$ cat config.mk
export PLATFORM = asap7
export DESIGN_NAME = pc_redirect_unit
export DESIGN_NICKNAME = d
export VERILOG_FILES = /design/src/rtl/riscv_pc_pkg.sv /design/src/rtl/pc_target_calc.sv /design/src/rtl/pc_redirect_unit.sv
export SDC_FILE = /design/constraint.sdc
export NUM_CORES = 1
export LEC_CHECK = 0
export ABC_AREA = 0
export ABC_CLOCK_PERIOD_IN_PS = 670
export BUFFER_PORTS_ARGS = -buffer_cell BUFx2_ASAP7_75t_R
export CORE_AREA = 1 1 12.3 20.9
export CORNER = BC
export DETAILED_ROUTE_END_ITERATION = 12
export DIE_AREA = 0 0 13.3 21.9
export GPL_TIMING_DRIVEN = 0
export HOLD_SLACK_MARGIN = 3.0
export PLACE_DENSITY_LB_ADDON = 0.3
export SLEW_MARGIN = 20
export SYNTH_ARGS = -nofsm -noshare
export SYNTH_HDL_FRONTEND = slang
export SYNTH_SLANG_ARGS = --single-unit
export TNS_END_PERCENT = 50
$ cat constraint.sdc
# times in ps, capacitances in fF
create_clock -name clk -period 670 [get_ports clk]
set_clock_uncertainty 15 [all_clocks]
set_input_delay 134 -clock clk [delete_from_list [all_inputs] [get_ports clk]]
set_output_delay 134 -clock clk [all_outputs]
set_load 10 [all_outputs]
$ cat src/rtl/riscv_pc_pkg.sv
// Shared definitions for the fetch PC redirect logic: RV32 control-flow
// opcodes, the fetch FSM state encoding and the sequential PC increment.
package riscv_pc_pkg;

   localparam logic [6:0]  OP_BRANCH = 7'b1100011;
   localparam logic [6:0]  OP_JAL    = 7'b1101111;
   localparam logic [6:0]  OP_JALR   = 7'b1100111;

   localparam logic [31:0] PC_STEP   = 32'd4;

   typedef enum logic [1:0] {
      BOOT  = 2'd0,
      RUN   = 2'd1,
      FLUSH = 2'd2
   } pc_state_t;

endpackage : riscv_pc_pkg

$ cat src/rtl/pc_target_calc.sv
// Combinational control-flow decode and redirect target computation for the
// execute-stage instruction. The JALR target has bit 0 cleared here; any
// further alignment handling is left to the caller.
module pc_target_calc
   import riscv_pc_pkg::*;
(
   input  logic [6:0]  opcode,
   input  logic [31:0] ex_pc,
   input  logic [31:0] ex_imm,
   input  logic [31:0] ex_rs1Data,
   output logic [31:0] target,
   output logic        is_jal,
   output logic        is_jalr,
   output logic        is_branch
);

   // Decode the opcode class and pick the matching target adder
   always_comb begin
      is_branch = (opcode == OP_BRANCH);
      is_jal    = (opcode == OP_JAL);
      is_jalr   = (opcode == OP_JALR);
      if (is_jalr) begin
         target = (ex_rs1Data + ex_imm) & ~32'h1;
      end else begin
         target = ex_pc + ex_imm;
      end
   end

endmodule : pc_target_calc

$ cat src/rtl/pc_redirect_unit.sv
// Fetch PC generator. Issues the fetch PC through a valid/ready handshake,
// honours hazard stalls, and on a taken branch / JAL / JALR loads the target
// and spends one FLUSH cycle (flush=1, pc_valid=0) squashing wrong-path fetches.
// Optional build macro PC_MISALIGN_TRAP_EN: a misaligned redirect target
// sends the PC to TRAP_VEC and reports it on misalign/bad_addr. Without it the
// two low target bits are simply cleared.
module pc_redirect_unit
   import riscv_pc_pkg::*;
#(
   parameter logic [31:0] RESET_PC = 32'h0000_0000,
`ifdef PC_MISALIGN_TRAP_EN
   parameter logic [31:0] TRAP_VEC = 32'h0000_0100,
`endif
   parameter int          XLEN     = 32
)
(
   input  logic            clk,
   input  logic            rst,
   input  logic            imem_ready,
   input  logic            stall,
   input  logic            ex_valid,
   input  logic [XLEN-1:0] ex_pc,
   input  logic [31:0]     ex_instruction,
   input  logic [XLEN-1:0] ex_imm,
   input  logic [XLEN-1:0] ex_rs1Data,
   input  logic            Branch,
   output logic [XLEN-1:0] pc,
   output logic            pc_valid,
   output logic            flush,
   output logic [15:0]     redirect_cnt
`ifdef PC_MISALIGN_TRAP_EN
   ,
   output logic            misalign,
   output logic [XLEN-1:0] bad_addr
`endif
);

   // Only the RV32 datapath is implemented.
   generate
      if (XLEN != 32) begin : g_bad_xlen
         $error("pc_redirect_unit supports XLEN=32 only");
      end
   endgenerate

   pc_state_t   state_reg;
   logic [31:0] pc_reg;
   logic        pc_valid_reg;
   logic        flush_reg;
   logic [15:0] redirect_cnt_reg;

   logic [6:0]  opcode;
   logic [2:0]  funct3;
   logic [31:0] target_raw;
   logic [31:0] target_next;
   logic        is_jal;
   logic        is_jalr;
   logic        is_branch;
   logic        redir;

   // Instruction fields outside opcode/funct3 play no part in redirect decode.
   logic        unused_instr_bits;

   assign opcode            = ex_instruction[6:0];
   assign funct3            = ex_instruction[14:12];
   assign unused_instr_bits = ^{ex_instruction[31:15], ex_instruction[11:7]};

   pc_target_calc u_target_calc (
      .opcode     (opcode),
      .ex_pc      (ex_pc),
      .ex_imm     (ex_imm),
      .ex_rs1Data (ex_rs1Data),
      .target     (target_raw),
      .is_jal     (is_jal),
      .is_jalr    (is_jalr),
      .is_branch  (is_branch)
   );

   // JALR is only a jump when funct3 is zero; a branch opcode needs the
   // condition result, and a Branch flag on any other opcode is ignored.
   assign redir = ex_valid & (is_jal | (is_jalr & (funct3 == 3'b000)) | (is_branch & Branch));

`ifdef PC_MISALIGN_TRAP_EN
   logic        misalign_reg;
   logic [31:0] bad_addr_reg;
   logic        target_misaligned;

   assign target_misaligned = (target_raw[1:0] != 2'b00);
   assign target_next       = target_misaligned ? TRAP_VEC : target_raw;
   assign misalign          = misalign_reg;
   assign bad_addr          = bad_addr_reg;

   // Misalign report: pulse alongside flush, latch the offending target
   always_ff @(posedge clk) begin
      if (rst) begin
         misalign_reg <= 1'b0;
         bad_addr_reg <= 32'h0;
      end else if (state_reg == RUN && redir) begin
         misalign_reg <= target_misaligned;
         if (target_misaligned) begin
            bad_addr_reg <= target_raw;
         end
      end else begin
         misalign_reg <= 1'b0;
      end
   end
`else
   logic unused_target_lsbs;

   assign unused_target_lsbs = |target_raw[1:0];
   assign target_next        = {target_raw[31:2], 2'b00};
`endif

   // Fetch FSM, PC register and saturating redirect counter
   always_ff @(posedge clk) begin
      if (rst) begin
         state_reg        <= BOOT;
         pc_reg           <= RESET_PC;
         pc_valid_reg     <= 1'b0;
         flush_reg        <= 1'b0;
         redirect_cnt_reg <= 16'h0000;
      end else begin
         case (state_reg)
            BOOT: begin
               state_reg    <= RUN;
               pc_valid_reg <= 1'b1;
               flush_reg    <= 1'b0;
            end
            RUN: begin
               if (redir) begin
                  pc_reg       <= target_next;
                  state_reg    <= FLUSH;
                  pc_valid_reg <= 1'b0;
                  flush_reg    <= 1'b1;
                  if (redirect_cnt_reg != 16'hFFFF) begin
                     redirect_cnt_reg <= redirect_cnt_reg + 16'd1;
                  end
               end else if (stall) begin
                  pc_valid_reg <= 1'b1;
               end else if (imem_ready) begin
                  pc_reg       <= pc_reg + PC_STEP;
                  pc_valid_reg <= 1'b1;
               end
            end
            FLUSH: begin
               state_reg    <= RUN;
               pc_valid_reg <= 1'b1;
               flush_reg    <= 1'b0;
            end
            default: begin
               state_reg    <= BOOT;
               pc_valid_reg <= 1'b0;
               flush_reg    <= 1'b0;
            end
         endcase
      end
   end

   assign pc           = pc_reg;
   assign pc_valid     = pc_valid_reg;
   assign flush        = flush_reg;
   assign redirect_cnt = redirect_cnt_reg;

endmodule : pc_redirect_unit

==> results of run 1 <==
-- cell usage after synthesis (all sizes together), types with 32 or more instances --
cell / n
AO21: 147
AND2: 125
INV: 85
XOR2: 84
BUF: 76
AND3: 71
DFFHQN: 50
OR2: 48
MAJ: 46
OA21: 45
OR3: 43
OA211: 38
AND4: 37
AO221: 37
NAND2: 34
XNOR2: 32
-- stage by stage --
| step | total power, mW | setup WS (ps) | utilization, % | std cells |
|---|---|---|---|---|
| floorplan | 0.349 | 254 | - | 1167 |
| global placement | 0.394 | 229 | 65.4 | 1445 |
| detailed placement | 0.396 | 227 | 65.4 | 1445 |
| CTS | 0.462 | 280 | 65.8 | 1453 |
| global route | 0.475 | 273 | 65.8 | 1453 |
| finish | 0.465 | 279 | 65.8 | 1453 |
-- power groups by stage --
stage / logic, mW / registers [mW] / clock network (mW)
6_report: 0.279 / 0.115 / 0.0702
5_1_grt: 0.288 / 0.115 / 0.0729
4_1_cts: 0.277 / 0.115 / 0.0703
3_5_place_dp: 0.277 / 0.119 / 0
3_3_place_gp: 0.275 / 0.119 / 0
2_1_floorplan: 0.230 / 0.119 / 0
-- cells by family after synthesis --
family | count (synthesis) | share of synthesized area [%]
xor+xnor | 116 | 14.2
compound gates | 370 | 33.3
flops | 50 | 11.1
buf+inv | 161 | 7.07
other cells | 1 | 0.0334
simple gates | 422 | 29.7
fa+ha+maj | 46 | 4.61
-- worst paths after layout --
kind | start | end | depth (start not counted)
hold / removal | flush | flush | 1
setup reg to reg | pc[2] | pc[30] | 9
setup / recovery | ex_instruction[6] | redirect_cnt[12] | 12
hold reg to reg | flush | flush | 1
-- final cells by class --
class | count | area (um^2)
multi-input cells | 954 | 107
fillers | 1301 | 75.6
flip-flops and latches | 50 | 14.6
repair buffers | 132 | 9.62
plain buffers | 76 | 5.54
well taps | 146 | 4.26
inverters | 85 | 3.72
clock buffers | 8 | 0.933
tie cells | 2 | 0.0875
-- critical path: stages --
cell	delay, ps
BUFx2	10
AND2x2	15
AND5x1	36
OA211x2	22
BUFx2	27
NAND2x1	17
OR5x1	35
BUFx2	23
OR4x1	34
OR2x2	21
XNOR2x2	20
AND2x2	14
-- per-layer routing --
layer	vias up	wire length (um)	global-route usage, %
M7	-	0	0
M6	0	0	0
M5	2	152	4.02
M4	142	334	2.14
M3	806	2000	35.4
M2	6226	1020	25.8
M1	4512	-	-
==> results.md, run 1 <==
- Outcome: complete, no violations
- Wire per inst: 2.41 um
- Die Area: 291 um^2
- Switching Fraction: 37.5%
- Top_reg_cell synth: DFFHQNx1
- Leakage: 102 nW
- Final Hold Viols: 0
- Final nets: 1440
- RSZ-0062 raised after global routing: false
- Initial Util: 59.1%
- R2r setup slk: 302 ps
- Total congestion overflow: 0
- Fmax: 2560 MHz
- WS Path Type: in -> reg
- ANT cells: 0
- Share of the synthesized area in the top cell type: 11.1%
- DR pass1 iterations: 4
- HP Class: reg -> reg
- Period utilisation layout: 58.3%
- Die width: 13.3 um
- Worst Setup Start Kind: primary input
- Slew headroom: 82.8%
- Register area share after synthesis: 11.1%
- Final wirelength: 3500 um
- DP Wirelength: 3020 um
- DR vias: 11700
- Die Y-Extent: 21.9 um
- Most frequent cells in the layout: BUFx2 (209), AO21x1 (147), AND2x2 (125)
- Worst-Margin Slew: 55.0 ps
- Comb pwr share: 60.1%
- Synthesis-stage register bit count: 50
- Switching power: 174 uW
- CTS Sinks: 50
- Residual DRC: 0
- Dpl cell area: 145 um^2
- Commonest non-fill, non-tap cell in the layout: BUFx2
- CTS tree: built
- Crit path time final: 391 ps
- Yosys warns: 1
- Hold_ws: 22.0 ps
- Max cap viols: 0
- Post-CTS setup buffer count: 0
- CTS Buffer Depth: 2
- Post-Syn Area: 131 um^2
- Ranking of synthesized cells by area: DFFHQNx1 (11%), XOR2x2 (10%), AO21x1 (9.8%), AND2x2 (8.4%), AND3x1 (4.7%)
- P_int: 290 uW
- Largest net degree at the start of global routing: 15
- Worst Setup End Kind: flip-flop
- Worst-path clk slew: 20 ps
- Seq pwr share: 24.7%
- First-pass GRT wire length: 5330 um
- Fin area: 146 um^2
- Layout area overhead: 11.4%
- Cells after Synth: 1166
- Floorplan row count: 73
- Worst EP required: 692 ps
- Root Buffer Master: BUFx4
- Setup TNS: 0 ps
- Via density: 8.04
- Worst skew pair latency: 45 ps
- Pwr/cell area: 3190 nW/um^2
- Max FFs per register: 30
- Slew Viols, Final: 0
- DRT iter0 DRCs: 214
- Number of global-route vias before repair: 10900
- Setup violators final: 0
- CTS Buf Count: 5
- Synth cell types: 37
- CTS Hold Bufs: 0
- Post-CTS sizing: 0
- Port Buf Inserts: 132
- Largest area contributor in the netlist: DFFHQNx1
- H-tree Lvls: 2
- Post-route ant nets: 0
- # IOs: 184
- VDD IR max: 3450 uV
- Core area: 221 um^2
- Top fanout value on the critical path: 10
- Clk pwr share: 15.1%
- Critical Path AT: 413 ps
- Async SR Flop Fraction: 0%
- Gr usage total: 14.2%
- Share of cells above drive strength 1: 50.5%
- GP Congestion: 0.641
- Syn Area/Cell: 0.112 um^2
Note: power is estimated with default switching activity, not from simulation.
==> run 2: changes to the inputs <==
ABC_CLOCK_PERIOD_IN_PS = 400   (was 670)
CORE_AREA = 1 1 12.4 21.1   (was 1 1 12.3 20.9)
DIE_AREA = 0 0 13.4 22.1   (was 0 0 13.3 21.9)
clock period = 400 ps   (was 670 ps; I/O delays follow)
==> run 2 against run 1 <==
Net effect:
- final cell count increased by 0.14%
- largest power group unchanged
- sequential share of layout area decreased by 0.057 points
- sequential power increased by 67%
- critical path type is now reg -> reg
- die area increased by 1.7%
- flip-flop and latch count unchanged
- power increased by 79%
- critical endpoint is now pc[30]
- register-to-register slack got worse by 280 ps
- final area increased by 0.57%
- first-iteration DRC count increased by 10%
- largest cell class unchanged
- non-clock buffer count unchanged
==> results.md, run 2 (synthesized netlist as in run 1, its figures left out) <==
- Outcome: complete, no violations
- Die Y-Extent: 22.1 um (+0.91%)
- Commonest non-fill, non-tap cell in the layout: BUFx2
- DR pass1 iterations: 4 (unchanged)
- Fmax: 2680 MHz
- Initial Util: 57.8% (-1.4 points)
- Worst-path clk slew: 23 ps (+3 ps)
- Final critical-path setup slack: 26.8 ps (-253 ps)
- Post-route ant nets: 0 (unchanged)
- CTS tree: built
- Floorplan row count: 74 (+1.4%)
- Post-CTS setup buffer count: 0 (unchanged)
- Die Area: 296 um^2 (+1.7%)
- VDD IR max: 2620 uV (-24%)
- Setup TNS: 0 ps (unchanged)
- Dpl cell area: 145 um^2 (about the same)
- Share of cells above drive strength 1: 50.5% (unchanged)
- Post-CTS sizing: 0 (unchanged)
- Hold path startpoint: flush
- First-pass GRT wire length: 5320 um (-0.26%)
- DR vias: 11700 (-0.017%)
- Worst skew pair latency: 46 ps (about the same)
- CP max stage cell: OR5x1
- H-tree Lvls: 2 (unchanged)
- Most frequent cells in the layout: BUFx2 (208), AO21x1 (147), AND2x2 (125)
- DRT iter0 DRCs: 236 (+10%)
- GP Congestion: 0.646 (+0.78%)
- Setup violators final: 0 (unchanged)
- Via density: 8.03 (-0.15%)
- Residual DRC: 0 (unchanged)
- Min-Delay Endpoint: flush
- Final Hold Viols: 0 (unchanged)
- Worst-Margin Slew: 54.1 ps (-0.914 ps)
- Filler cells: 1359 (+4.5%)
- Most frequent CP cell: OR5x1
- Post-Place Cells: 1447 (+0.14%)
- Pwr Total: 829 uW (+79%)
- Max cap viols: 0 (unchanged)
- CTS Buf Count: 5 (unchanged)
- # IOs: 184 (unchanged)
- Final std cells w/o fill: 1455 (+0.14%)
- CTS Hold Bufs: 0 (unchanged)
- Top fanout value on the critical path: 6 (-4)
- WS Path Type: reg -> reg
- R2r setup slk: 27 ps (-275 ps)
- RSZ-0062 raised after global routing: false
- Leakage: 103 nW (+0.64%)
- Max FFs per register: 30 (unchanged)
- Final nets: 1440 (unchanged)
- DP Wirelength: 3010 um (-0.40%)
- Final wirelength: 3490 um (-0.26%)
- CTS Buffer Depth: 2 (unchanged)
- Wire per inst: 2.40 um (-0.39%)
- Slew Viols, Final: 0 (unchanged)
- RR Startpoint: pc[2]
- Area of the multi-input gates: 107 um^2 (unchanged)
- HP Class: reg -> reg
- Pwr/cell area: 5660 nW/um^2 (+78%)
- Number of global-route vias before repair: 11100 (+1.3%)
- Slew headroom: 83.1% (+0.29 points)
- CTS Sinks: 50 (unchanged)
- Gr usage total: 14.0% (-0.13 points)
- FF-to-FF End: pc[30]
- Layout area overhead: 12.0%
- Layout Utilization: 64.7% (-1.1 points)
- Worst Setup Start Kind: flip-flop
- Fin area: 147 um^2 (+0.57%)
- Worst EP required: 423 ps (-269 ps)
- Total congestion overflow: 0 (unchanged)
- Cell Chain, Critical Path: OR3x1 -> OR5x1 -> OR5x1 -> OR5x1 -> OR5x1 -> XNOR2x1 -> NAND2x1 -> OA31x2 -> OA211x2
- Die width: 13.4 um (+0.75%)
- Root Buffer Master: BUFx4
- Largest net degree at the start of global routing: 18 (+3)
- R2R depth: 9 (unchanged)
- ANT cells: 0 (unchanged)
- Critical Path AT: 396 ps (-16 ps)
- Register area: 14.6 um^2 (unchanged)
- Place WS: 11.1 ps (-216 ps)
- Period utilisation layout: 93.3%
- CP max stage delay: 51 ps (+16 ps)
- Core area: 227 um^2 (+2.3%)
- Hold_ws: 22.6 ps (+0.598 ps)
- Hold Path Stages: 1 (unchanged)
- Worst Setup End Kind: flip-flop
- Port Buf Inserts: 132 (unchanged)
- Crit path time final: 373 ps
run 2: layer usage:
metal  track usage [%]  wire length (um)  vias up
M7                   0                 0        -
M6                   0                 0        0
M5                5.02               190        0
M4                2.40               296      162
M3                34.7              1970      687
M2                24.7              1030     6325
M1                   -                 -     4512
run 2: how the worst max path moves through the flow:
| stage | endpoint | from | slack, ps | depth (start not counted) |
|---|---|---|---|---|
| 2_1_floorplan | redirect_cnt[12] | ex_instruction[0] | 38 | 11 |
| 4_1_cts | pc[30] | pc[2] | 32 | 9 |
| 6_report | pc[30] | pc[2] | 27 | 9 |
| 5_1_grt | pc[30] | pc[2] | 25 | 9 |
| 3_5_place_dp | redirect_cnt[12] | ex_instruction[0] | 11 | 12 |
| 3_3_place_gp | redirect_cnt[12] | ex_instruction[0] | 14 | 12 |
run 2: layout make-up:
class / instances / area share (%)
tie: 2 / 0.0597
inverter: 85 / 2.54
multi-input combinational: 954 / 73.0
clock inverter: 1 / 0.219
timing repair buffer: 132 / 6.57
sequential: 50 / 9.95
buffer: 76 / 3.78
tap: 148 / 2.94
clock buffer: 7 / 0.945
run 2: worst max-delay path: cells and delay by family, from the launching register on:
kind            cells  cell delay, ps
compound gates      2              40
simple gates        6             237
flops               1              49
xor+xnor            1              20
run 2: power by group:
group | switching [mW] | internal (mW)
clock network | 0.0707 | 0.0990
logic | 0.227 | 0.240
registers | 0.00264 | 0.190
==> run 3: changes to the inputs <==
CORE_AREA = 1 1 12.4 21   (was 1 1 12.4 21.1)
DIE_AREA = 0 0 13.4 22   (was 0 0 13.4 22.1)
SYNTH_HIERARCHICAL = 1   (was not set)
SYNTH_MINIMUM_KEEP_SIZE = 0   (was not set)
==> run 3 against run 2 <==
Net effect:
- sequential power barely moved
- setup slack gained 23 ps
- register-to-register slack gained 110 ps
- via count decreased by 3.8%
- synthesized cell count is 3.5% lower
- utilization is essentially flat
- first-iteration DRC count down 4.7%
- combinational power increased by 4%
- critical path type is now in -> reg
==> results.md, run 3 <==
- Post-CTS setup buffer count: 0 (unchanged)
- Leakage: 104 nW (+1.2%)
- Largest net degree at the start of global routing: 17 (-1)
- DP Wirelength: 2950 um (-1.8%)
- WS Path Type: in -> reg
- Outcome: complete, no violations
- Worst EP required: 418 ps (-5 ps)
- Setup TNS: 0 ps (unchanged)
- Worst skew pair latency: 45 ps (about the same)
- Slew headroom: 80.1% (-3.0 points)
- Fmax: 2860 MHz (+6.6%)
- First-pass GRT wire length: 5180 um (-2.5%)
- Switching power: 289 uW (-3.9%)
- CTS Hold Bufs: 0 (unchanged)
- Setup violators final: 0 (unchanged)
- CTS Sinks: 50 (unchanged)
- Die width: 13.4 um (unchanged)
- Worst-path clk slew: 23 ps (about the same)
- RSZ-0062 raised after global routing: false
- Period utilisation layout: 87.5% (-5.8 points)
- Root Buffer Master: BUFx4
- Seq pwr share: 22.8% (-0.4 points)
- # IOs: 184 (unchanged)
- Floorplan row count: 73 (-1.4%)
- DR pass1 iterations: 4 (unchanged)
- Via density: 7.98 (-0.61%)
- Max cap viols: 0 (unchanged)
- Layout area overhead: 11.7%
- CTS Buffer Depth: 2 (unchanged)
- Post-Syn Area: 129 um^2 (-1.1%)
- Number of global-route vias before repair: 10500 (-5.2%)
- VDD IR max: 2890 uV (+10%)
- Crit path time final: 350 ps (-23.2 ps)
- Comb pwr share: 57.5% (+1.1 points)
- Post-route ant nets: 0 (unchanged)
- Die Y-Extent: 22 um (-0.45%)
- Share of cells above drive strength 1: 53.2% (+2.7 points)
- Port Buf Inserts: 128 (-3.0%)
- Switching Fraction: 34.2% (-2.0 points)
- Pwr Total: 843 uW (+1.6%)
- ANT cells: 0 (unchanged)
- Wire per inst: 2.45 um (+1.9%)
- Critical Path AT: 368 ps (-28 ps)
- Register area: 14.6 um^2 (unchanged)
- DRT iter0 DRCs: 225 (-4.7%)
- Gr usage total: 13.8% (-0.20 points)
- CTS tree: built
- Worst Setup End Kind: flip-flop
- CTS Buf Count: 5 (unchanged)
- Worst Setup Start Kind: primary input
- Max FFs per register: 30 (unchanged)
- Pwr/cell area: 5830 nW/um^2 (+3.0%)
- Filler cells: 1346 (-0.96%)
- Post-CTS sizing: 0 (unchanged)
- Residual DRC: 0 (unchanged)
- Final wirelength: 3440 um (-1.4%)
- Initial Util: 57.9% (+0.15 points)
- Commonest non-fill, non-tap cell in the layout: BUFx2
- P_int: 554 uW (+4.7%)
- Clk pwr share: 19.7% (-0.8 points)
- GP Congestion: 0.641 (-0.70%)
- Worst-Margin Slew: 63.6 ps (+9.48 ps)
- Cells after Synth: 1125 (-3.5%)
- HP Class: reg -> reg
- Slew Viols, Final: 0 (unchanged)
- Area of the multi-input gates: 105 um^2 (-1.9%)
- Total congestion overflow: 0 (unchanged)
- Most frequent cells in the layout: BUFx2 (169), AO21x1 (144), AND2x2 (127)
- DR vias: 11200 (-3.8%)
- H-tree Lvls: 2 (unchanged)
- Die Area: 295 um^2 (-0.45%)
- Core area: 224 um^2 (-1.4%)
- Syn Area/Cell: 0.115 um^2 (+2.5%)
- Yosys warns: 33 (+32)
- Final Hold Viols: 0 (unchanged)
- Top fanout value on the critical path: 5 (-1)
- Final nets: 1397 (-3.0%)
[run 3: worst paths after layout]
kind	start	to	slack, ps	depth (start not counted)
setup / recovery	ex_imm[0]	pc[30]	50	15
hold / removal	redirect_cnt[0]	redirect_cnt[0]	26	1
hold reg to reg	redirect_cnt[0]	redirect_cnt[0]	26	1
setup reg to reg	pc[2]	pc[29]	139	6
[run 3: layout make-up]
class                   instances  share of cell area [%]
well taps                     146                    2.95
clock buffers                   7                   0.958
plain buffers                  73                    4.43
tie cells                       2                  0.0605
inverters                      79                    2.39
multi-input cells             922                    72.6
clock inverters                 1                  0.0504
repair buffers                128                    6.46
flip-flops and latches         50                    10.1
[run 3: critical path: stages]
cell and delay (ps):
BUFx2 15, AND2x2 18, FAx1 21, INVx1 11, MAJx2 23, OA211x2 26
OA21x2 19, OR3x2 30, AO21x1 24, AO221x1 28, OAI21x1 7, AND4x1 25
NAND2x1 10, AO21x1 18, AOI221x1 11
[run 3: metrics by stage]
stage	utilization (%)	hold slack [ps]	setup WS, ps	cells	area (um^2)
3_5_place_dp	64.0	26.7	2.55	1400	143
3_3_place_gp	64.0	25.7	3.66	1400	143
6_report	64.7	26.5	50.0	1408	145
2_1_floorplan	-	24.1	38.2	1126	129
4_1_cts	64.7	26.5	52.8	1408	145
5_1_grt	64.7	29.1	44.2	1408	145
[run 3: layer usage]
metal  up-vias  track usage, %  wire length, um
M1        4292               -                -
M2        6040            24.3             1010
M3         775            34.2             1950
M4         130            2.38              303
M5           2            4.97              175
M6           0               0                0
M7           -               0                0
[run 3: power by group through the flow]
stage	clock (mW)	sequential [mW]	combinational, mW
detailed placement	0	0.200	0.480
CTS	0.166	0.192	0.481
global placement	0	0.200	0.477
floorplan	0	0.199	0.405
finish	0.166	0.192	0.485
global route	0.171	0.192	0.498
